$ cat config.mk
export PLATFORM = asap7
export DESIGN_NAME = enemy_pixel_locator
export DESIGN_NICKNAME = d
export VERILOG_FILES = /design/src/rtl/enemy_pkg.sv /design/src/rtl/enemy_bbox_hit.sv /design/src/rtl/enemy_pixel_locator.sv
export SDC_FILE = /design/constraint.sdc
export NUM_CORES = 1
export LEC_CHECK = 0
export ABC_AREA = 1
export BUFFER_PORTS_ARGS = -buffer_cell BUFx2_ASAP7_75t_R
export CORE_MARGIN = 1
export CORE_UTILIZATION = 40
export CORNER = TC
export CTS_BUF_LIST = BUFx16f_ASAP7_75t_R
export DETAILED_ROUTE_END_ITERATION = 8
export HOLD_SLACK_MARGIN = 8.0
export PLACE_DENSITY = 0.69
export RECOVER_POWER = 100
export SYNTH_ARGS = -nofsm -noshare
export SYNTH_HDL_FRONTEND = slang
export SYNTH_HIERARCHICAL = 1
export SYNTH_MINIMUM_KEEP_SIZE = 0
export SYNTH_SLANG_ARGS = --single-unit
$ cat constraint.sdc
# times in ps, capacitances in fF
create_clock -name CLK -period 620 [get_ports CLK]
set_input_delay 31 -clock CLK [delete_from_list [all_inputs] [get_ports CLK]]
set_output_delay 31 -clock CLK [all_outputs]
set_load 10 [all_outputs]
$ cat src/rtl/enemy_pkg.sv
// Shared constants, slot record and write-FSM states for the enemy pixel locator.
package enemy_pkg;

  localparam int N_SLOTS    = 6;
  localparam int E_SIZE     = 36;
  localparam int CW         = 10;
  localparam int ANGLE_BITS = 4;
  localparam int TYPE_BITS  = 4;

  typedef struct packed {
    logic [CW-1:0]         x;
    logic [CW-1:0]         y;
    logic [ANGLE_BITS-1:0] angle;
    logic [TYPE_BITS-1:0]  etype;
    logic                  active;
  } enemy_slot_t;

  typedef enum logic {
    ACCEPT = 1'b0,
    COMMIT = 1'b1
  } wr_state_t;

endpackage

$ cat src/rtl/enemy_bbox_hit.sv
// Combinational bounding-box test for one enemy slot: hit flag plus sprite-local coordinates.
module enemy_bbox_hit
  import enemy_pkg::*;
(
  input  logic [CW-1:0] hc,
  input  logic [CW-1:0] vc,
  input  enemy_slot_t   slot,
  output logic          hit,
  output logic [CW-1:0] loc_hc,
  output logic [CW-1:0] loc_vc
);

  localparam logic [CW-1:0] EDGE = CW'(E_SIZE);

  logic signed [CW:0] dx;
  logic signed [CW:0] dy;
  logic               in_x;
  logic               in_y;

  // One extra bit keeps the difference signed, so a sprite near the right or
  // bottom edge never wraps around into column/row 0.
  assign dx = $signed({1'b0, hc}) - $signed({1'b0, slot.x});
  assign dy = $signed({1'b0, vc}) - $signed({1'b0, slot.y});

  assign in_x = !dx[CW] && (dx[CW-1:0] < EDGE);
  assign in_y = !dy[CW] && (dy[CW-1:0] < EDGE);
  assign hit  = slot.active && in_x && in_y;

  assign loc_hc = hit ? dx[CW-1:0] : '0;
  assign loc_vc = hit ? dy[CW-1:0] : '0;

endmodule

$ cat src/rtl/enemy_pixel_locator.sv
// Enemy slot table with frame-start commit and a 2-stage per-pixel hit pipeline.
// Define ENEMY_COMMIT_IMMEDIATE_EN to drop the shadow table and write the live table directly.
module enemy_pixel_locator
  import enemy_pkg::*;
(
  input  logic                       CLK,
  input  logic                       RST_N,
  input  logic [CW-1:0]              hc,
  input  logic [CW-1:0]              vc,
  input  logic                       pix_valid,
  input  logic                       frame_start,
  input  logic                       wr_valid,
  output logic                       wr_ready,
  input  logic [2:0]                 wr_slot,
  input  logic [CW-1:0]              wr_x,
  input  logic [CW-1:0]              wr_y,
  input  logic [ANGLE_BITS-1:0]      wr_angle,
  input  logic [TYPE_BITS-1:0]       wr_type,
  input  logic                       wr_active,
  output logic                       out_valid,
  output logic [N_SLOTS-1:0]         in_pixel,
  output logic [N_SLOTS-1:0]         active,
  output logic [N_SLOTS*CW-1:0]      loc_hc,
  output logic [N_SLOTS*CW-1:0]      loc_vc,
  output logic [N_SLOTS*ANGLE_BITS-1:0] angle,
  output logic [N_SLOTS*TYPE_BITS-1:0]  etype
);

  wr_state_t   state, state_next;
  logic        ready_next;
  logic        wr_fire;
  enemy_slot_t wr_entry;
  enemy_slot_t live [N_SLOTS];

  assign wr_fire  = wr_valid && wr_ready;
  assign wr_entry = '{x: wr_x, y: wr_y, angle: wr_angle, etype: wr_type, active: wr_active};

  // NOTE: sequential state uses non-blocking assignments so every register samples pre-edge values.
  always_ff @(posedge CLK or negedge RST_N) begin
    if (!RST_N) begin
      state    <= ACCEPT;
      wr_ready <= 1'b0;
    end else begin
      state    <= state_next;
      wr_ready <= ready_next;
    end
  end

  // NOTE: defaults first so no path through this block leaves a signal unassigned (no latches).
  always_comb begin
    state_next = state;
`ifdef ENEMY_COMMIT_IMMEDIATE_EN
    state_next = ACCEPT;
`else
    case (state)
      ACCEPT:  if (frame_start) state_next = COMMIT;
      COMMIT:  state_next = ACCEPT;
      default: state_next = ACCEPT;
    endcase
`endif
    ready_next = (state_next == ACCEPT);
  end

`ifndef ENEMY_COMMIT_IMMEDIATE_EN
  enemy_slot_t shadow [N_SLOTS];
`endif

  // NOTE: the tables are small flop arrays whose cleared state is observable, so they take the reset.
  always_ff @(posedge CLK or negedge RST_N) begin
    if (!RST_N) begin
      for (int i = 0; i < N_SLOTS; i++) begin
        live[i] <= '0;
`ifndef ENEMY_COMMIT_IMMEDIATE_EN
        shadow[i] <= '0;
`endif
      end
    end else begin
`ifdef ENEMY_COMMIT_IMMEDIATE_EN
      for (int i = 0; i < N_SLOTS; i++)
        if (wr_fire && wr_slot == 3'(i)) live[i] <= wr_entry;
`else
      // Slot numbers beyond the table match no entry and are dropped.
      for (int i = 0; i < N_SLOTS; i++)
        if (wr_fire && wr_slot == 3'(i)) shadow[i] <= wr_entry;
      if (state == COMMIT) live <= shadow;
`endif
    end
  end

  logic [CW-1:0] hc_q, vc_q;
  logic          valid_q;

  always_ff @(posedge CLK or negedge RST_N) begin
    if (!RST_N) begin
      hc_q    <= '0;
      vc_q    <= '0;
      valid_q <= 1'b0;
    end else begin
      hc_q    <= hc;
      vc_q    <= vc;
      valid_q <= pix_valid;
    end
  end

  logic [N_SLOTS-1:0] slot_hit;
  logic [CW-1:0]      slot_lhc [N_SLOTS];
  logic [CW-1:0]      slot_lvc [N_SLOTS];

  for (genvar g = 0; g < N_SLOTS; g++) begin : g_slot
    enemy_bbox_hit u_bbox (
      .hc     (hc_q),
      .vc     (vc_q),
      .slot   (live[g]),
      .hit    (slot_hit[g]),
      .loc_hc (slot_lhc[g]),
      .loc_vc (slot_lvc[g])
    );
  end

  always_ff @(posedge CLK or negedge RST_N) begin
    if (!RST_N) begin
      out_valid <= 1'b0;
      in_pixel  <= '0;
      active    <= '0;
      loc_hc    <= '0;
      loc_vc    <= '0;
      angle     <= '0;
      etype     <= '0;
    end else begin
      out_valid <= valid_q;
      in_pixel  <= valid_q ? slot_hit : '0;
      for (int i = 0; i < N_SLOTS; i++) begin
        active[i]                         <= live[i].active;
        loc_hc[i*CW +: CW]                <= slot_lhc[i];
        loc_vc[i*CW +: CW]                <= slot_lvc[i];
        angle[i*ANGLE_BITS +: ANGLE_BITS] <= live[i].angle;
        etype[i*TYPE_BITS +: TYPE_BITS]   <= live[i].etype;
      end
    end
  end

endmodule

# Word-level counts from Yosys, hierarchy flattened
# Index checks and enable logic that the tools add are counted.
# classes
add_sub_neg,12
n_lt_le_gt_ge,12
eq_ne,5
muxes,15
bitwise,2
reduce_logical,44
# ops
cell,n
$sub A10 B10 Y11,12
$lt A10 B6 Y1 const B,12
$mux W10,12
$logic_and A1 B1 Y1,31
$logic_not A1 Y1,12
$eq A3 B2 Y1 const B,2
$eq A3 B3 Y1 const B,2
$mux W6,1
$eq A3 B1 Y1 const B,1
$logic_not A3 Y1,1
$not A1 Y1,2
$pmux W1 S2,1
$mux W1,1
# word_totals
ff_bits,552
input_bits,57
out_inout_bits,182
wordCells,162

# Longest topological paths before layout
# Gate-level depths: netlist (run 1).
# depth
depth_word,6
ltp_mapped,16
depth_no_buf,15

# Cells and area by module
# Netlist (run 1), hierarchy kept.
# by_module_without_submodules
module,instances,cells_per_inst,area_each_um2,seq_area_each_um2
enemy_pixel_locator,1,2138,341.012,209.252
enemy_bbox_hit,6,238,23.824,0.000

# Least setup slack after synthesis (run 1)
# OpenSTA, ideal clock, no wires.
# synth_timing
path_kind,reg2reg
startpoint,reg hc_q[2]
endpoint,reg in_pixel[0]
setup_ps,18.8
arrival_ps,435.7
required_time_ps,601.2
path_slack_ps,165.5
path_stages_with_launch,14
n_path_buf,1
synth_period_minus_slack_ps,454.5
cell_sequence,DFFASRHQNx1 > INVx1 > XNOR2x1 > NAND2x1 > AOI21x1 > INVx1 > OAI21x1 > XOR2x1 > OAI21x1 > NOR2x2 > NAND3x2 > BUFx12f > INVx2 > AND2x2
# synth_between
elab_chain_cells,6
elab_cells_between_ends,7
cone_classes,add/sub: 1; order compare: 1; mux: 1; reduce/logical: 4
# synth_rtl
element,line_no,rtl
"start, declared",enemy_pixel_locator.sv:90,"logic [CW-1:0] hc_q, vc_q;"
"start signal, assigned",enemy_pixel_locator.sv:95,hc_q <= '0;
"start signal, assigned",enemy_pixel_locator.sv:99,hc_q <= hc;
$sub A10 B10 Y11 (*),enemy_bbox_hit.sv:22,"assign dx = $signed({1'b0, hc}) - $signed({1'b0, slot.x});"
$lt A10 B6 Y1 or $logic_not A1 Y1 (tied branches),enemy_bbox_hit.sv:25,assign in_x = !dx[CW] && (dx[CW-1:0] < EDGE);
$logic_and A1 B1 Y1 (*),enemy_bbox_hit.sv:25,
$logic_and A1 B1 Y1 (*) (2 in series),enemy_bbox_hit.sv:27,assign hit = slot.active && in_x && in_y;
net slot_hit[0],enemy_pixel_locator.sv:105,logic [N_SLOTS-1:0] slot_hit;
$mux W6 (*),enemy_pixel_locator.sv:131,in_pixel <= valid_q ? slot_hit : '0;
"end signal, assigned",enemy_pixel_locator.sv:131,
"end, declared",enemy_pixel_locator.sv:21,"output logic [N_SLOTS-1:0] in_pixel,"
# Mark *: on every way through the listed nets, which the timed path passes. The rest lies on a longest branch.
# A chain may end at the register's enable or synchronous reset.

# Worst setup path after layout (run 1)
# layout_timing
startpoint,reg hc_q[0]
endpoint,reg in_pixel[2]
# Same word-level chain as after synthesis.

==> results of run 1 <==
report_power, final:
group	leakage [nW]	switching [mW]	internal, mW
clock	21.1	0.412	0.421
combinational	211	0.938	0.498
sequential	91.4	0.0900	1.07
what timing repair did:
action | 4_1_cts | 5_1_grt
endpoints found under the setup margin | 0 | 0
hold endpoints to repair | 236 | 0
hold buffers | 159 | 0
critical path: stages (launching register included):
cell and delay (ps):
DFFASRHQNx1 55, INVx1 77, INVx1 40, NAND2x1 26, INVx1 16, FAx1 45, NAND2x1 19, AOI21x1 21
XOR2x1 29, NOR2x1 16, OAI21x1 16, NOR3x1 16, NAND3x1 107, INVx2 17, AND2x2 27
per-stage QoR:
stage	hold slack, ps	area (um^2)	util, %
after global routing	9.40	549	45.7
final	16.5	549	45.7
after CTS	8.01	551	45.9
after global placement	36.5	525	43.7
after floorplan	9.84	510	-
after detailed placement	36.5	525	43.7
area by class of cell:
cell class,count,share of cell area [%]
multi-input cells,1905,39.3
well taps,321,1.71
clock buffers,36,2.10
inverters,907,7.55
flip-flops and latches,552,38.1
repair buffers,436,5.95
tie cells,600,4.78
clock inverters,28,0.489
layout by cell type, fill, tap and decap left out, drive strengths merged:
| master | n |
|---|---|
| NAND2 | 356 |
| INV | 933 |
| XOR2 | 66 |
| NAND3 | 136 |
| CKINVDC | 2 |
| AOI22 | 12 |
| TIEHI | 552 |
| DFFASRHQN | 552 |
| AO21 | 204 |
| AOI21 | 154 |
| NOR3 | 72 |
| TIELO | 48 |
| MAJ | 6 |
| XNOR2 | 84 |
| NOR2 | 522 |
| AOI211 | 18 |
| OA21 | 18 |
| AND2 | 15 |
| OR2 | 12 |
| BUF | 472 |
| FA | 12 |
| OAI21 | 218 |
state kept, by name, indices dropped and copies added (netlist names), 6 cells and up:
name and flops:
active 6, angle 24, etype 24, hc_q 10, in_pixel 6, live 174
loc_hc 60, loc_vc 60, shadow 174, vc_q 10
layer usage:
| metal | share of wire, % | global-route usage, % | wire length [um] |
|---|---|---|---|
| M7 | 0 | 0 | 0 |
| M2 | 37 | 22.7 | 3900 |
| M3 | 51 | 19.9 | 5400 |
| M4 | 11 | 2.11 | 1130 |
| M5 | 2.2 | 1.64 | 236 |
| M6 | 0 | 0 | 0 |
Yosys cell counts, drive strengths merged:
master / instances / area share [%]
INV: 907 / 8.6
DFFASRHQN: 552 / 43
NOR2: 522 / 11
NAND2: 356 / 6.8
OAI21: 218 / 5.3
AO21: 204 / 3.7
BUF: 195 / 3.4
AOI21: 154 / 3.7
NAND3: 136 / 4.7
XNOR2: 84 / 2.8
NOR3: 72 / 2.4
XOR2: 66 / 2.3
AOI211: 18 / 0.65
OA21: 18 / 0.38
AND2: 15 / 0.27
AOI22: 12 / 0.36
FA: 12 / 0.51
OR2: 12 / 0.22
MAJ: 6 / 0.16
TIELO: 6 / 0.054
TIEHI: 1 / 0.0090
cell families (layout without fill, tap and decap cells):
kind of cell    count (synthesis)  in the layout
simple gates                 1113           1113
buf+inv                      1102           1407
compound gates                624            624
flops                         552            552
xor+xnor                      150            150
fa+ha+maj                      18             18
other cells                     7            600
worst min-delay path by stage:
stage	from	endpoint
after floorplan	RST_N	active[0]
after global placement	vc[3]	vc_q[3]
after detailed placement	hc[2]	hc_q[2]
after CTS	vc[5]	vc_q[5]
after global routing	wr_slot[2]	shadow[149]
final	wr_slot[2]	shadow[149]
==> impl_metrics.csv, run 1 <==
group,metric,value,unit
run_status,outcome,"finished, violations left",
run_status,violations,"capacitance limit, slew limit",
route,viasPerCell,6.41,
critical_path,cp-start-kind,"register",
timing,finalHoldViolCount,0,
route,dr.pass1.iters,5,
cells_and_area,area_growth_syn_to_layout,13.4,%
cells_and_area,nets,4506,
synthesis,netlist_area,484,um^2
clock_tree,cts_sinks,552,
critical_path,endpoint,"in_pixel[2]",
timing,worst_pin_slew,595,ps
clock_tree,cts_root_buf,"BUFx16f",
route,antenna_left,0,
timing,period_minus_slack,547,ps
synthesis,synth_comb_area_leader,"simple AND/OR/NAND/NOR gates",
floorplan,core-area,1200,um^2
global_route,grt_max_degree,122,
synthesis,synth-xor-area-share,5.10,%
floorplan,die_x,36.8,um
route,vias,30700,
route,post_drt_wl_per_cell,2.23,um
global_route,grt-ovfl-total,0,
pwr,p_per_area,6250,nW/um^2
global_route,first_global_vias,27600,
global_route,track_usage,9.51,%
timing,max-slew-margin-rel,-85.9,%
cells_and_area,layout-drive-gt1-share,19.7,%
placement,port_buffers,238,
critical_path,r2r_start,"hc_q[0]",
floorplan,rows,128,
synthesis,synth_seq_cells,552,
timing,finalSetupTns,0,ps
clock_tree,cts_max_path_buffers,3,
route,route.detailed.drc,0,
route,wirelength,10700,um
clock_tree,post-cts-setup-buffers,0,
clock_tree,htree_levels,2,
clock_tree,worstSkewPairLatency,83,ps
timing,post-route-period-util,88.2,%
critical_path,regToRegSetupSlack,73,ps
critical_path,rr_endpoint,"in_pixel[2]",
critical_path,crit_required,691,ps
synthesis,synth_cell_types,33,
synthesis,synth_fa_ha_area_share,0.669,%
placement,routabilityCongestion,0.563,
floorplan,die_h,36.8,um
synthesis,synth_compound_area_share,14.0,%
global_route,grt_pass1_wl,16000,um
floorplan,dieArea,1350,um^2
synthesis,ys_seq_area_share,43.2,%
timing,setup_viol,0,
critical_path,critPathCaptureType,"register",
timing,maxSlewViolCount,323,
clock_tree,clk_pin_slew_worst_paths,16,ps
flow_run,maxCapViolations,1,
critical_path,crit_fanout,13,
cells_and_area,final-instance-count-excl-fill,4785,
cells_and_area,fillCellCount,6107,
critical_path,crit_start,"hc_q[0]",
synthesis,ys_warn_count,38,
timing,rsz0062_at_grt,"no",
min_path,hold_depth,5,
synthesis,avgSynthCellArea,0.136,um^2
floorplan,start_util,40.3,%
pwr,finalPower,3.43,mW
cells_and_area,diodes,0,
pwr,ir_worst_vdd,2.35,mV
placement,dp_cells,4561,
timing,fin_ws,73.4,ps
route,drt-initial-drc-count,614,
critical_path,reg2regPathDepth,14,
synthesis,synthSimpleGateAreaFrac,25.0,%
floorplan,boundaryPins,239,
critical_path,worstPathArrival,617,ps
pwr,p_leak,323,nW
clock_tree,cts_buffers,35,
timing,skew,10.4,ps
clock_tree,cts_resized,0,
synthesis,postSynthCellCount,3566,
min_path,hold_class,"input port to register",
placement,dp_hpwl,7530,um
clock_tree,cts_tree,"done",
timing,timing.fmax,1830,MHz
cells_and_area,regArea,209,um^2
placement,dp_slack,124,ps
cells_and_area,multi_input_area,216,um^2
critical_path,crit_type,"register to register",
No activity file was read; power rests on OpenSTA's default activity.
==> run 2, diff against run 1 <==
--- a/config.mk
+++ b/config.mk
@@ -7,13 +7,15 @@
 export LEC_CHECK = 0
 export ABC_AREA = 1
 export BUFFER_PORTS_ARGS = -buffer_cell BUFx2_ASAP7_75t_R
+export CELL_PAD_IN_SITES_DETAIL_PLACEMENT = 0
+export CELL_PAD_IN_SITES_GLOBAL_PLACEMENT = 1
 export CORE_MARGIN = 1
 export CORE_UTILIZATION = 40
 export CORNER = TC
 export CTS_BUF_LIST = BUFx16f_ASAP7_75t_R
 export DETAILED_ROUTE_END_ITERATION = 8
 export HOLD_SLACK_MARGIN = 8.0
-export PLACE_DENSITY = 0.69
+export PLACE_DENSITY = 0.79
 export RECOVER_POWER = 100
 export SYNTH_ARGS = -nofsm -noshare
 export SYNTH_HDL_FRONTEND = slang
==> run 2 against run 1 <==
  * The flow still finishes with violations (capacitance limit, slew limit)
  * Sequential power is essentially flat
  * Highest routed layer unchanged
  * Sequential share of layout area grew 0.23 points
  * Wire length is essentially flat
  * Clock power shrank 4.9%
  * Critical path type unchanged
  * Global-route usage is essentially flat
==> impl_metrics.csv, run 2 (synthesis results as in run 1) <==
group,metric,value,unit
pwr,finalPower,3.39,mW
timing,setup_viol,0,
floorplan,start_util,40.3,%
timing,period_minus_slack,553,ps
global_route,first_global_vias,27500,
clock_tree,cts_buffers,34,
critical_path,critPathCaptureType,"register",
pwr,p_per_area,6210,nW/um^2
cells_and_area,fillCellCount,6218,
clock_tree,cts_hold_buf,133,
critical_path,cp_num_buf_inv,2,
min_path,hold_class,"input port to register",
cells_and_area,layout_common_cells,"807 x INVx1, 552 x DFFASRHQNx1, 552 x TIEHIx1, 431 x NOR2x1, 389 x BUFx2",
placement,routabilityCongestion,0.562,
critical_path,worstPathArrival,606,ps
clock_tree,cts_sinks,552,
timing,finalHoldViolCount,0,
timing,rsz0062_at_grt,"no",
flow_run,maxCapViolations,1,
critical_path,slowest_delay,197,ps
critical_path,cp_top_family,"buffers and inverters",
clock_tree,clk_pin_slew_worst_paths,16,ps
cells_and_area,diodes,0,
clock_tree,cts_max_path_buffers,3,
critical_path,crit_required,674,ps
floorplan,dieArea,1350,um^2
route,route.detailed.drc,0,
timing,post-route-period-util,89.1,%
global_route,grt_pass1_wl,16100,um
critical_path,crit_chain,"INVx1 > NAND3x1 > BUFx2 > OAI21x1 > NAND2x1",
clock_tree,htree_levels,2,
cells_and_area,fin_util,45.5,%
floorplan,boundaryPins,239,
placement,dp_hpwl,7490,um
route,post_drt_wl_per_cell,2.25,um
cells_and_area,layout_commonest_cell,"INVx1",
floorplan,die_h,36.8,um
critical_path,crit_fanout,76,
cells_and_area,area_growth_syn_to_layout,12.7,%
floorplan,die_x,36.8,um
timing,finalSetupTns,0,ps
global_route,grt-ovfl-total,0,
route,antenna_left,0,
floorplan,rows,128,
clock_tree,worstSkewPairLatency,82,ps
run_status,outcome,"finished, violations left",
pwr,p_leak,319,nW
route,vias,30500,
route,viasPerCell,6.41,
global_route,track_usage,9.53,%
cells_and_area,final-instance-count-excl-fill,4751,
floorplan,core-area,1200,um^2
route,drt-initial-drc-count,552,
route,wirelength,10700,um
run_status,violations,"capacitance limit, slew limit",
cells_and_area,nets,4477,
timing,maxSlewViolCount,653,
critical_path,critPathSlowestCell,"BUFx2",
cells_and_area,layout-drive-gt1-share,19.2,%
critical_path,crit_type,"register to register",
critical_path,cp-start-kind,"register",
timing,worst_pin_slew,551,ps
timing,skew,10.0,ps
global_route,grt_max_degree,115,
clock_tree,cts_root_buf,"BUFx16f",
timing,timing.fmax,1810,MHz
clock_tree,post-cts-setup-buffers,0,
route,dr.pass1.iters,4,
placement,port_buffers,238,
timing,max-slew-margin-rel,-72.2,%
cells_and_area,largestRegisters,"live: 174 flops, shadow: 174 flops",
placement,dp_cells,4559,
clock_tree,cts_tree,"done",
pwr,ir_worst_vdd,2.51,mV
[run 2: cell types whose count changed in the layout (fill, tap and decap cells not counted), moves of 2 or more]
| cell | change |
|---|---|
| BUFx2 | -28 |
| BUFx3 | +3 |
| BUFx6f | -2 |
| INVx5 | -2 |
| INVx6 | -2 |
| NAND3x1 | -2 |
| NAND3x2 | +2 |
[run 2: worst paths after layout]
kind	startpoint	end	slack [ps]	depth (start not counted)
max reg2reg	wr_ready	shadow[81]	67	5
max in group asynchronous	RST_N	shadow[109]	304	5
min in group asynchronous	RST_N	live[28]	50	4
min	wr_y[5]	shadow[14]	18	4
max	wr_ready	shadow[81]	67	5
min reg2reg	live[61]	etype[14]	44	1
[run 2: report_power, final]
group / total [mW] / internal [mW] / switching [mW]
clock network: 0.792 / 0.402 / 0.390
registers: 1.16 / 1.07 / 0.0895
logic: 1.44 / 0.497 / 0.940
total: 3.39 / 1.97 / 1.42
[run 2: area by class of cell]
type | count | area, um^2 | share of cell area [%]
multi-input combinational | 1905 | 216 | 39.6
sequential | 552 | 209 | 38.4
inverter | 907 | 41.4 | 7.60
timing repair buffer | 408 | 30.4 | 5.57
tie | 600 | 26.2 | 4.81
clock buffer | 35 | 11.2 | 2.06
tap | 321 | 9.36 | 1.72
clock inverter | 23 | 1.79 | 0.329
[run 2: layer usage]
layer | routed length (um) | up-vias | GRT usage (%)
M1 | - | 11500 | -
M2 | 3990 | 17400 | 22.6
M3 | 5430 | 1407 | 20.0
M4 | 1030 | 197 | 2.27
M5 | 227 | 0 | 1.54
M6 | 0 | 0 | 0
M7 | 0 | - | 0
[run 2: through the flow]
| stage | hold WS, ps | setup WS (ps) | cell area [um^2] |
|---|---|---|---|
| floorplan | 9.84 | 165 | 510 |
| finish | 17.7 | 67.3 | 546 |
| global route | 12.1 | 46.5 | 546 |
| detailed placement | 36.5 | 122 | 525 |
| global placement | 36.4 | 128 | 525 |
| CTS | 8.02 | 118 | 547 |
[run 2: worst register-to-register path, stage delays in order (launching register included)]
cell and delay (ps):
DFFASRHQNx1 75, INVx1 34, NAND3x1 90, BUFx2 205, OAI21x1 95, NAND2x1 26
==> run 3, diff against run 2 <==
==> constraint.sdc (replaced) <==
# times in ps, capacitances in fF
create_clock -name CLK -period 646 [get_ports CLK]
set_input_delay 32.3 -clock CLK [delete_from_list [all_inputs] [get_ports CLK]]
set_output_delay 32.3 -clock CLK [all_outputs]
set_load 10 [all_outputs]
==> run 3 against run 2 <==
  * The run still ends with capacitance limit, slew limit unresolved
  * Maximum frequency is 0.58% lower
  * Register-to-register slack better by 23 ps
  * First-iteration DRC count is 8.9% higher
  * Count of clock-buffer cells in the layout rose by 1
  * Total power down 3.2%
  * Utilization rose by 0.063 points
  * Sequential cell count is the same
  * Via count down 0.64%
  * Critical path depth fell by 1
  * Combinational power down 4%
  * Setup slack improved by 23 ps
  * Sequential power shrank 4%
==> impl_metrics.csv, run 3 (synthesis results as in run 1) <==
group,metric,value,unit
timing,finalSetupTns,0,ps
route,vias,30300,
pwr,p_leak,320,nW
critical_path,critPathSlowestCell,"BUFx2",
critical_path,critPathCaptureType,"register",
cells_and_area,layout-drive-gt1-share,19.2,%
run_status,outcome,"finished, violations left",
route,dr.pass1.iters,4,
route,post_drt_wl_per_cell,2.24,um
pwr,finalPower,3.28,mW
cells_and_area,fin_util,45.5,%
global_route,first_global_vias,27500,
global_route,use_m4,2.14,%
critical_path,cp-start-kind,"register",
route,viasPerCell,6.37,
global_route,grt_max_degree,119,
route,wirelength,10700,um
floorplan,core-area,1200,um^2
timing,max-slew-margin-rel,-83.4,%
cells_and_area,fillCellCount,6180,
floorplan,die_h,36.8,um
floorplan,rows,128,
global_route,grt_busiest_layer,"M2",
critical_path,crit_required,701,ps
floorplan,start_util,40.3,%
timing,skew,10.4,ps
cells_and_area,largestRegisters,"live: 174 flops, shadow: 174 flops",
timing,hold_slack,17.6,ps
placement,port_buffers,238,
critical_path,slowest_delay,177,ps
timing,period_minus_slack,556,ps
run_status,violations,"capacitance limit, slew limit",
route,drt-initial-drc-count,601,
clock_tree,htree_levels,2,
critical_path,cp_num_buf_inv,1,
critical_path,crit_fanout,58,
cells_and_area,area_growth_syn_to_layout,12.9,%
critical_path,regToRegSetupSlack,90,ps
min_path,hold_depth,4,
clock_tree,worstSkewPairLatency,82,ps
timing,worst_pin_slew,587,ps
global_route,track_usage,9.56,%
placement,dp_hpwl,7530,um
global_route,use_m3,20.2,%
critical_path,crit_start,"wr_ready",
floorplan,dieArea,1350,um^2
placement,routabilityCongestion,0.562,
route,route.detailed.drc,0,
timing,rsz0062_at_grt,"no",
cells_and_area,layout_common_cells,"804 x INVx1, 552 x DFFASRHQNx1, 552 x TIEHIx1, 431 x NOR2x1, 388 x BUFx2",
cells_and_area,layout_commonest_cell,"INVx1",
floorplan,die_x,36.8,um
critical_path,path_depth,4,
critical_path,worstPathArrival,611,ps
route,antenna_left,0,
min_path,hold_class,"input port to register",
timing,finalHoldViolCount,0,
clock_tree,cts_sinks,552,
cells_and_area,nets,4476,
critical_path,crit_chain,"NOR3x1 > BUFx2 > NAND3x1 > NAND2x1",
timing,timing.fmax,1800,MHz
clock_tree,cts_root_buf,"BUFx16f",
cells_and_area,diodes,0,
global_route,grt-ovfl-total,0,
timing,post-route-period-util,86.1,%
critical_path,crit_type,"register to register",
pwr,ir_worst_vdd,3.13,mV
pwr,p_per_area,6000,nW/um^2
min_path,hp-start,"wr_type[2]",
clock_tree,cts_tree,"done",
critical_path,reg2regPathDepth,4,
timing,maxSlewViolCount,482,
clock_tree,clk_pin_slew_worst_paths,17,ps
critical_path,r2r_start,"wr_ready",
clock_tree,cts_max_path_buffers,3,
floorplan,boundaryPins,239,
flow_run,maxCapViolations,1,
clock_tree,cts_buffers,35,
critical_path,cp_top_family,"buffers and inverters",
global_route,globalRoutem2Util,22.7,%
timing,setup_viol,0,
global_route,grt_pass1_wl,16100,um
[run 3: layout make-up]
cell class	instances	area [um^2]	area share, %
sequential	552	209	38.3
tie	600	26.2	4.80
tap	321	9.36	1.71
inverter	907	41.4	7.58
multi-input combinational	1905	215	39.4
clock inverter	26	2.73	0.499
clock buffer	36	11.5	2.11
timing repair buffer	406	30.3	5.54
[run 3: per-stage QoR]
stage | worst slack (ps) | instance area [um^2] | std cells
after floorplan | 191 | 510 | 4159
after global placement | 150 | 525 | 4561
after detailed placement | 145 | 525 | 4561
after CTS | 138 | 549 | 4753
after global routing | 68.7 | 546 | 4753
final | 90.1 | 546 | 4753
[run 3: repair_timing]
item                                    CTS  global route
hold endpoints to repair                305             0
endpoints found under the setup margin    0             0
hold buffers                            130             0
setup buffers                             0             0
[run 3: tightest hold or removal path, delay by kind of cell]
kind | cells | cell delay, ps
and+or+nand+nor | 2 | 29
buffers and inverters | 2 | 46
[run 3: worst paths after layout]
path | endpoint
max in group asynchronous | shadow[90]
max | shadow[80]
min in group asynchronous | live[21]
max reg2reg | shadow[80]
min | shadow[3]
min reg2reg | angle[13]
[run 3: power by group]
group	internal (mW)	switching [mW]	total, mW
Sequential	1.03	0.0866	1.11
Combinational	0.476	0.899	1.38
Clock	0.402	0.390	0.793
Total	1.90	1.38	3.28
[run 3: metal layers]
| layer | vias to the layer above | routed length (um) |
|---|---|---|
| M1 | 11500 | - |
| M4 | 194 | 974 |
| M3 | 1357 | 5440 |
| M2 | 17200 | 4030 |
| M6 | 0 | 0 |
| M7 | - | 0 |
| M5 | 0 | 224 |
